===== src/rtl/spi_frame_pkg.sv =====
// spi_frame_pkg: FSM state encoding and default parameters for spi_frame_master.
package spi_frame_pkg;
  typedef enum logic [2:0] {IDLE, LEAD, SHIFT, LAG, GAP} state_t;
  localparam int DEF_DATA_W = 24;
  localparam int DEF_CLK_DIV = 4;
  localparam int DEF_GAP_H = 3;
  localparam int DEF_DEPTH = 4;
endpackage


===== src/rtl/spi_cmd_fifo.sv =====
// spi_cmd_fifo: synchronous DEPTH x DATA_W command FIFO with show-ahead read port.
module spi_cmd_fifo #(
  parameter int DATA_W = 24,
  parameter int DEPTH = 4
) (
  input  logic              clk,
  input  logic              reset,
  input  logic              push,
  input  logic              pop,
  input  logic [DATA_W-1:0] din,
  output logic [DATA_W-1:0] dout,
  output logic              full,
  output logic              empty
);
  localparam int AW = $clog2(DEPTH);
  logic [DATA_W-1:0] mem [DEPTH];
  logic [AW:0] wp, rp;
  assign empty = wp == rp;
  assign full = (wp[AW] != rp[AW]) && (wp[AW-1:0] == rp[AW-1:0]);
  assign dout = mem[rp[AW-1:0]];
  always_ff @(posedge clk) if (push && !full) mem[wp[AW-1:0]] <= din;
  always_ff @(posedge clk) begin
    if (!reset) begin
      wp <= '0;
      rp <= '0;
    end else begin
      if (push && !full) wp <= wp + 1'b1;
      if (pop && !empty) rp <= rp + 1'b1;
    end
  end
endmodule


===== src/rtl/spi_frame_master.sv =====
// spi_frame_master: FIFO-fed SPI frame transmitter; define SPI_MISO_EN to add MISO capture.
module spi_frame_master
  import spi_frame_pkg::*;
#(
  parameter int DATA_W = DEF_DATA_W,
  parameter int CLK_DIV = DEF_CLK_DIV,
  parameter int GAP_H = DEF_GAP_H,
  parameter int DEPTH = DEF_DEPTH
) (
  input  logic              clk,
  input  logic              reset,
  input  logic              wr_valid,
  input  logic [DATA_W-1:0] wr_data,
  output logic              wr_ready,
  output logic              busy,
  output logic              spi_data_out,
  output logic              spi_clk_out,
  output logic              spi_en_out
`ifdef SPI_MISO_EN
  ,
  input  logic              spi_data_in,
  output logic [DATA_W-1:0] rd_data,
  output logic              rd_valid
`endif
);
  localparam int H = CLK_DIV / 2;
  localparam logic [15:0] H_END = 16'(H - 1);
  localparam logic [15:0] SH_END = 16'(2 * DATA_W - 1);
  localparam logic [15:0] GAP_END = 16'(GAP_H - 1);
  if (CLK_DIV < 2 || CLK_DIV % 2 != 0) begin : g_bad_div
    $error("CLK_DIV must be even and >= 2");
  end
  if (DEPTH < 2 || (DEPTH & (DEPTH - 1)) != 0) begin : g_bad_depth
    $error("DEPTH must be a power of 2 and >= 2");
  end
  if (DATA_W < 8 || DATA_W > 32) begin : g_bad_width
    $error("DATA_W must be in 8..32");
  end
  if (GAP_H < 1) begin : g_bad_gap
    $error("GAP_H must be >= 1");
  end
  state_t state, state_n;
  logic [15:0] cnt, hp;
  logic [DATA_W-1:0] sh, fifo_q;
  logic ready_q, full, empty, pop, push, end_h, active, sclk_d;
  assign push = wr_valid && wr_ready;
  assign wr_ready = ready_q && !full;
  assign busy = !empty || state != IDLE;
  assign end_h = cnt == H_END;
  assign active = state inside {LEAD, SHIFT, LAG};
  assign sclk_d = state == SHIFT && hp[0];
  spi_cmd_fifo #(.DATA_W(DATA_W), .DEPTH(DEPTH)) u_fifo (
    .clk(clk), .reset(reset), .push(push), .pop(pop), .din(wr_data),
    .dout(fifo_q), .full(full), .empty(empty)
  );
  always_comb begin
    state_n = state;
    pop = 1'b0;
    case (state)
      IDLE: begin
        state_n = empty ? IDLE : LEAD;
        pop = !empty;
      end
      LEAD: state_n = end_h ? SHIFT : LEAD;
      SHIFT: state_n = (end_h && hp == SH_END) ? LAG : SHIFT;
      LAG: state_n = end_h ? GAP : LAG;
      GAP: if (end_h && hp == GAP_END) begin
        state_n = empty ? IDLE : LEAD;
        pop = !empty;
      end
      default: state_n = IDLE;
    endcase
  end
  // SPI pins are registered from the current state, so they trail the FSM by one cycle
  always_ff @(posedge clk) begin
    if (!reset) begin
      state <= IDLE;
      cnt <= '0;
      hp <= '0;
      sh <= '0;
      ready_q <= 1'b0;
      spi_en_out <= 1'b1;
      spi_clk_out <= 1'b0;
      spi_data_out <= 1'b0;
    end else begin
      state <= state_n;
      ready_q <= 1'b1;
      if (state_n != state || state == IDLE) begin
        cnt <= '0;
        hp <= '0;
      end else if (end_h) begin
        cnt <= '0;
        hp <= hp + 16'd1;
      end else begin
        cnt <= cnt + 16'd1;
      end
      if (pop) sh <= fifo_q;
      else if (state == SHIFT && end_h && hp[0] && hp != SH_END) sh <= sh << 1;
      spi_en_out <= !active;
      spi_clk_out <= sclk_d;
      spi_data_out <= active && sh[DATA_W-1];
    end
  end
`ifdef SPI_MISO_EN
  logic [DATA_W-1:0] rx;
  always_ff @(posedge clk) begin
    if (!reset) begin
      rx <= '0;
      rd_data <= '0;
      rd_valid <= 1'b0;
    end else begin
      rd_valid <= state == LAG && end_h;
      if (sclk_d && !spi_clk_out) rx <= {rx[DATA_W-2:0], spi_data_in};
      if (state == LAG && end_h) rd_data <= rx;
    end
  end
`endif
endmodule


===== config.mk =====
export PLATFORM = ihp-sg13g2
export DESIGN_NAME = spi_frame_master
export DESIGN_NICKNAME = d
export VERILOG_FILES = /design/src/rtl/spi_frame_pkg.sv /design/src/rtl/spi_cmd_fifo.sv /design/src/rtl/spi_frame_master.sv
export SDC_FILE = /design/constraint.sdc
export NUM_CORES = 1
export LEC_CHECK = 0
export BUFFER_PORTS_ARGS = -buffer_cell sg13g2_buf_2
export CAP_MARGIN = 20
export CORE_ASPECT_RATIO = 1.25
export CORE_MARGIN = 30
export CORE_UTILIZATION = 55
export DETAILED_ROUTE_END_ITERATION = 7
export PLACE_DENSITY = 0.89
export SLEW_MARGIN = 10
export SYNTH_ARGS = -nofsm -noshare
export SYNTH_HDL_FRONTEND = slang
export SYNTH_HIERARCHICAL = 1
export SYNTH_SLANG_ARGS = --single-unit
export TNS_END_PERCENT = 30

===== constraint.sdc =====
create_clock -name clk -period 1.66 [get_ports clk]
set_clock_uncertainty 0.15 [all_clocks]
set_input_delay 0.083 -clock clk [delete_from_list [all_inputs] [get_ports clk]]
set_output_delay 0.083 -clock clk [all_outputs]
set_load 0.02 [all_outputs]

# After elaboration in Yosys (flattened, before gate mapping)

Memories as Yosys holds them, arrays and structs flattened. A register that Yosys moved wholly into a read port is not among the register bits.
Cells that the tools add are included.
W data, S select, Z words.

Bits in registers: 69
Memories kept: 1
Word-level logic and storage cells: 66
Bits in writable memories: 96

Memories:

| memory     | words | bits a word | rd ports | clocked after memory_dff | wr ports | RTL line           | source |
|---|---|---|---|---|---|---|---|
| u_fifo.mem | 4     | 24          | 1        | 1                        | 1        | spi_cmd_fifo.sv:16 | `logic [DATA_W-1:0] mem [DEPTH];` |

Reduce and logical (&&, ||, !) cells: 23
Muxes and demuxes: 15
$add $sub $neg: 4
Bitwise gates (word level): 1
Equality and inequality tests: 12

Operators with widths:

| cell                    | count |
|---|---|
| $mux W24                | 2 |
| $add A16 B1 Y16 const B | 2 |
| $eq A16 B1 Y1 const B   | 1 |
| $eq A16 B2 Y1 const B   | 1 |
| $eq A16 B6 Y1 const B   | 1 |
| $ne A16 B6 Y1 const B   | 1 |
| $pmux W3 S5             | 1 |
| $logic_and A1 B1 Y1     | 12 |
| $add A3 B1 Y3 const B   | 2 |
| $eq A3 B2 Y1 const B    | 2 |
| $mux W1                 | 6 |
| $mux W2                 | 3 |
| $mux W3                 | 2 |
| $reduce_bool A3 Y1      | 2 |
| $eq A3 B1 Y1 const B    | 1 |
| $eq A3 B3 Y1            | 1 |
| $eq A3 B3 Y1 const B    | 1 |
| $logic_not A1 Y1        | 3 |
| $logic_not A3 Y1        | 1 |
| $ne A3 B3 Y1            | 1 |
| $reduce_or A3 Y1        | 1 |
| $eq A2 B2 Y1            | 1 |
| $logic_or A1 B1 Y1      | 2 |
| $pmux W1 S2             | 1 |
| 4 further kinds         | 4 |

# Depth between registers and ports, before layout

Depth after elaboration: 8
Depth in mapped cells: 10
Depth with buffers taken out: 8

# By module

Netlist, hierarchy kept.

By module, submodules not included:

| module           | area an instance (µm²) | instances | cells each | sequential area each (µm²) |
|---|---|---|---|---|
| spi_cmd_fifo     | 8426.1                 | 1         | 279        | 5094.8 |
| spi_frame_master | 5889.5                 | 1         | 339        | 3086.3 |

# Worst setup path after synthesis

OpenSTA, ideal clock, no wires.

Path kind: reg2reg
Start: reg u_fifo.wp[1]
End: mem u_fifo.mem[3][10]
Path buffers: 1
Stages on the path, launching flop included: 10
Period minus slack after synthesis: 1.810 ns
Arrival: 1.538 ns
Slack: -0.150 ns
Cell sequence: dfrbpq_1 -> xnor2_1 -> nand3_1 -> inv_4 -> nor2b_1 -> and2_1 -> nand2_1 -> nor3_2 -> buf_8 -> mux2_1

Cells in the longest elaborated chain, start to end: 8

RTL lines:

| item                          | RTL line               | source |
|---|---|---|
| from (decl)                   | spi_cmd_fifo.sv:17     | `logic [AW:0] wp, rp;` |
| from (signal assigned)        | spi_cmd_fifo.sv:27     | `if (push && !full) wp <= wp + 1'b1;` |
| $eq A2 B2 Y1                  | spi_cmd_fifo.sv:19     | `assign full = (wp[AW] != rp[AW]) && (wp[AW-1:0] == rp[AW-1:0]);` |
| $logic_and A1 B1 Y1           | spi_cmd_fifo.sv:19     |  |
| via full                      | spi_frame_master.sv:45 | `logic ready_q, full, empty, pop, push, end_h, active, sclk_d;` |
| $logic_not A1 Y1              | spi_frame_master.sv:47 | `assign wr_ready = ready_q && !full;` |
| $logic_and A1 B1 Y1           | spi_frame_master.sv:47 |  |
| via wr_ready                  | spi_frame_master.sv:14 | `output logic wr_ready,` |
| $logic_and A1 B1 Y1           | spi_frame_master.sv:46 | `assign push = wr_valid && wr_ready;` |
| via push                      | spi_frame_master.sv:45 |  |
| $logic_and A1 B1 Y1           | spi_cmd_fifo.sv:21     | `always_ff @(posedge clk) if (push && !full) mem[wp[AW-1:0]] <= din;` |
| $mux W1                       | spi_cmd_fifo.sv:21     |  |
| $mux W1 (not written as such) | spi_cmd_fifo.sv:21     |  |
| to (decl)                     | spi_cmd_fifo.sv:16     |  |

The timed path passes the listed nets, and every way through them passes these cells.

# Worst setup path in the final report

Start: reg hp[3]
End: reg sh[10]

Cells in the longest elaborated chain, start to end: 5

RTL lines:

| item                                                  | RTL line               | source |
|---|---|---|
| from (decl)                                           | spi_frame_master.sv:43 | `logic [15:0] cnt, hp;` |
| from (signal assigned)                                | spi_frame_master.sv:93 | `hp <= hp + 16'd1;` |
| $eq A16 B2 Y1                                         | spi_frame_master.sv:67 | `GAP: if (end_h && hp == GAP_END) begin` |
| $logic_and A1 B1 Y1                                   | spi_frame_master.sv:67 |  |
| $mux W1                                               | spi_frame_master.sv:67 |  |
| $pmux W1 S2                                           | spi_frame_master.sv:59 | `case (state)` |
| $mux W24 / $reduce_bool A2 Y1 (equally long branches) | -                      |  |
| to (signal assigned)                                  | spi_frame_master.sv:97 | `if (pop) sh <= fifo_q;` |
| to (signal assigned)                                  | spi_frame_master.sv:98 | `else if (state == SHIFT && end_h && hp[0] && hp != SH_END) sh <= sh << 1;` |
| to (decl)                                             | spi_frame_master.sv:44 | `logic [DATA_W-1:0] sh, fifo_q;` |

Parallel ways exist; a longest one is shown, timed or not.
A chain may end at the register's enable or synchronous reset.

==> out/results.tsv <==
stage	metric	value	unit
status	status	complete, but fails checks	
status	violations	max-fanout violations, negative setup slack	
clock_tree	htreeDepth	5	
drt	via_per_inst	6.34	
die	dieArea	49100	µm²
setup_path	arrival	1.76	ns
global_route	grt_pass1_vias	5890	
timing	fin_ws	-0.0146	ns
yosys	ys_ff_latch	167	
timing	holdWs	0.0891	ns
clock_tree	cts_tree	done	
timing	fanout_violations	1	
setup_path	cp-end-kind	register	
setup_path	worstSetupStartpoint	hp[3]$_SDFFE_PP0P_	
timing	drv_slew	0	
die	dieHeight	240	µm
drt	route.metal4.wl	2310	µm
die	start_util	0.560	
timing	hold_viol_final	0	
layout	area_growth	27.7	%
drt	vias	6011	
placed_design	place_area	16100	µm²
setup_path	critical_path_class	register to register	
clock_tree	clockBufferDepth	3	
clock_tree	root_buffer	buf_8	
die	io_pins	32	
drt	post_drt_wl_per_cell	32.0	µm
clock_tree	cts_made_buffers	49	
setup_path	regToRegStartpoint	hp[3]$_SDFFE_PP0P_	
placed_design	place_congestion	0.492	
layout	drive_above_1_share	0.159	
drt	drt_first_pass_iters	4	
yosys	seq_area_frac_synth	0.571	
die	rows	47	
placed_design	hpwl	16900	µm
global_route	grt_max_degree	17	
global_route	grt-ovfl-total	0	
global_route	antenna_found_initial	0	
layout	final_area	18300	µm²
timing	rsz0062_at_grt	true	
clock_tree	cts.sinks	167	
flow_run	max-cap-violations	0	
layout	register_area	8190	µm²
timing	period_needed	1.67	ns
placed_design	port_buffers	31	
hold_path	hold_class	input pin to register	
timing	worstMarginPinSlew	0.339	ns
die	tap_cells	0	
power_and_ir_drop	leakage	631	nW
layout	multiInputGateArea	5550	µm²
timing	setup_viol	1	
layout	antenna_cells	0	
timing	timing.fmax	0.597	GHz
clock_tree	clkLatencyLatePin	0.37	ns
drt	wl_metal3	10300	µm
drt	final_antenna_net_count	0	
power_and_ir_drop	power.density	637	nW/µm²
clock_tree	path_clk_slew	0.03	ns
yosys	syn_area	14300	µm²
setup_path	crit_required	1.74	ns
global_route	grt_usage	0.0787	
layout	nets	969	
hold_path	hp-start	reset	
yosys	synthCells	618	
yosys	synth.distinct_cells	34	
setup_path	worst_setup_path_start_kind	register	
timing	fin_crit_sh	1.01	
yosys	ys_warn_count	4	
global_route	grt_pass1_wl	43900	µm
power_and_ir_drop	vdd_drop_max	6.97	mV
layout	fillCellCount	910	
timing	max-slew-margin-rel	0.865	
drt	drt-initial-drc-count	389	
die	die_w	204	µm
die	core	25600	µm²
drt	routed_wl	30400	µm
drt	wl_metal2	17700	µm
drt	drcViolationCount	0	
setup_path	cp_max_fo	8	
yosys	avgSynthCellArea	23.2	µm²
==> cell usage in the layout (no fill, tap or decap), types with 28 or more instances in the layout <==
cell type,n
tiehi,167
dfrbpq_1,160
mux2_1,111
buf_1,48
buf_2,48
buf_8,42
inv_1,41
nor2_1,40
a21oi_1,33
o21ai_1,28
==> report_power, final <==
part | total [mW] | internal, mW | switching, mW
combinational | 1.01 | 0.534 | 0.472
clock | 4.24 | 2.88 | 1.36
sequential | 6.40 | 6.16 | 0.238
==> worst max-delay path: stages, from the launching register on <==
cell and delay (ns):
dfrbpq_1 0.22, nor4_2 0.16, and4_1 0.20, and4_2 0.21, o21ai_1 0.10, buf_4 0.13
buf_2 0.12, o21ai_1 0.15, a21oi_1 0.10
==> worst paths after layout <==
path,endpoint,slack [ns],cells after the start
max,sh[10]$_SDFFE_PN0P_,-0.01,8
min,ready_q$_DFF_P_,0.09,2
max reg2reg,sh[10]$_SDFFE_PN0P_,-0.01,8
min reg2reg,spi_data_out$_SDFF_PN0_,0.16,2
==> through the flow <==
step	std cells	worst slack (ns)	setup TNS [ns]	total power [mW]	utilization
5_1_grt	948	-0.108	-0.815	11.9	0.715
3_3_place_gp	850	0.0915	0	7.19	0.628
2_1_floorplan	783	0.00153	0	6.98	-
3_5_place_dp	850	0.0288	0	7.24	0.628
6_report	948	-0.0146	-0.0146	11.6	0.715
4_1_cts	933	0.00370	0	11.5	0.706
==> area by class of cell <==
class,count,share of cell area
repair buffers,141,0.0860
tie cells,167,0.0663
clock inverters,7,0.00208
flip-flops and latches,167,0.448
multi-input cells,380,0.304
inverters,36,0.0111
clock buffers,50,0.0827
==> cell families after synthesis <==
family                    count (synthesis)  synth area share
AOI/OAI and AO/OA                        66            0.0426
xor gates and xnor gates                 37            0.0375
buffers and inverters                    69            0.0449
DFF                                     167             0.571
muxes                                   142             0.214
other                                     2           0.00101
and+or+nand+nor                         135            0.0882
==> cell usage after synthesis <==
master	instances	area share
nor2b_1	3	0.0019
nand4_1	14	0.011
mux4_1	24	0.064
buf_8	10	0.016
nand2b_1	1	0.00063
nor3_1	7	0.0044
or2_1	3	0.0019
nand3b_1	1	0.00089
buf_2	9	0.0057
a21oi_1	34	0.022
a22oi_1	2	0.0015
and3_1	3	0.0027
a21o_1	2	0.0018
mux2_1	111	0.14
xnor2_1	18	0.018
nor2_2	1	0.00076
nor2_1	40	0.020
mux2_2	7	0.0098
nand2_1	18	0.0091
o21ai_1	28	0.018
or3_1	3	0.0027
inv_4	1	0.00076
nor4_2	3	0.0046
nand3_1	16	0.010
dfrbpq_1	167	0.57
tiehi	2	0.0010
nor3_2	2	0.0023
nor4_1	6	0.0046
buf_4	3	0.0030
buf_1	11	0.0056
and2_1	9	0.0057
xor2_1	19	0.019
inv_1	35	0.013
and4_1	5	0.0051
==> routing by layer <==
metal	GRT usage	share of wire	vias to the layer above
Metal1	-	-	2836
Metal2	0.225	0.58	2895
Metal3	0.0978	0.34	277
Metal4	0.00696	0.076	3
Metal5	0	0.00030	-
==> flip-flops by register name, summed over array words and instances (netlist names), 3 cells and up, named ones only <==
| name | cells |
|---|---|
| hp | 16 |
| u_fifo/rp | 3 |
| u_fifo/wp | 3 |
| state | 3 |
| u_fifo/mem | 96 |
| sh | 24 |
| cnt | 16 |
==> what timing repair did <==
action / 4_1_cts / 5_1_grt
hold buffers: 26 / 0
resized for setup: 0 / 26
setup endpoints to repair: 0 / 112
setup buffers: 0 / 15
hold endpoints to repair: 120 / 0
(Power assumes the default switching activity.)
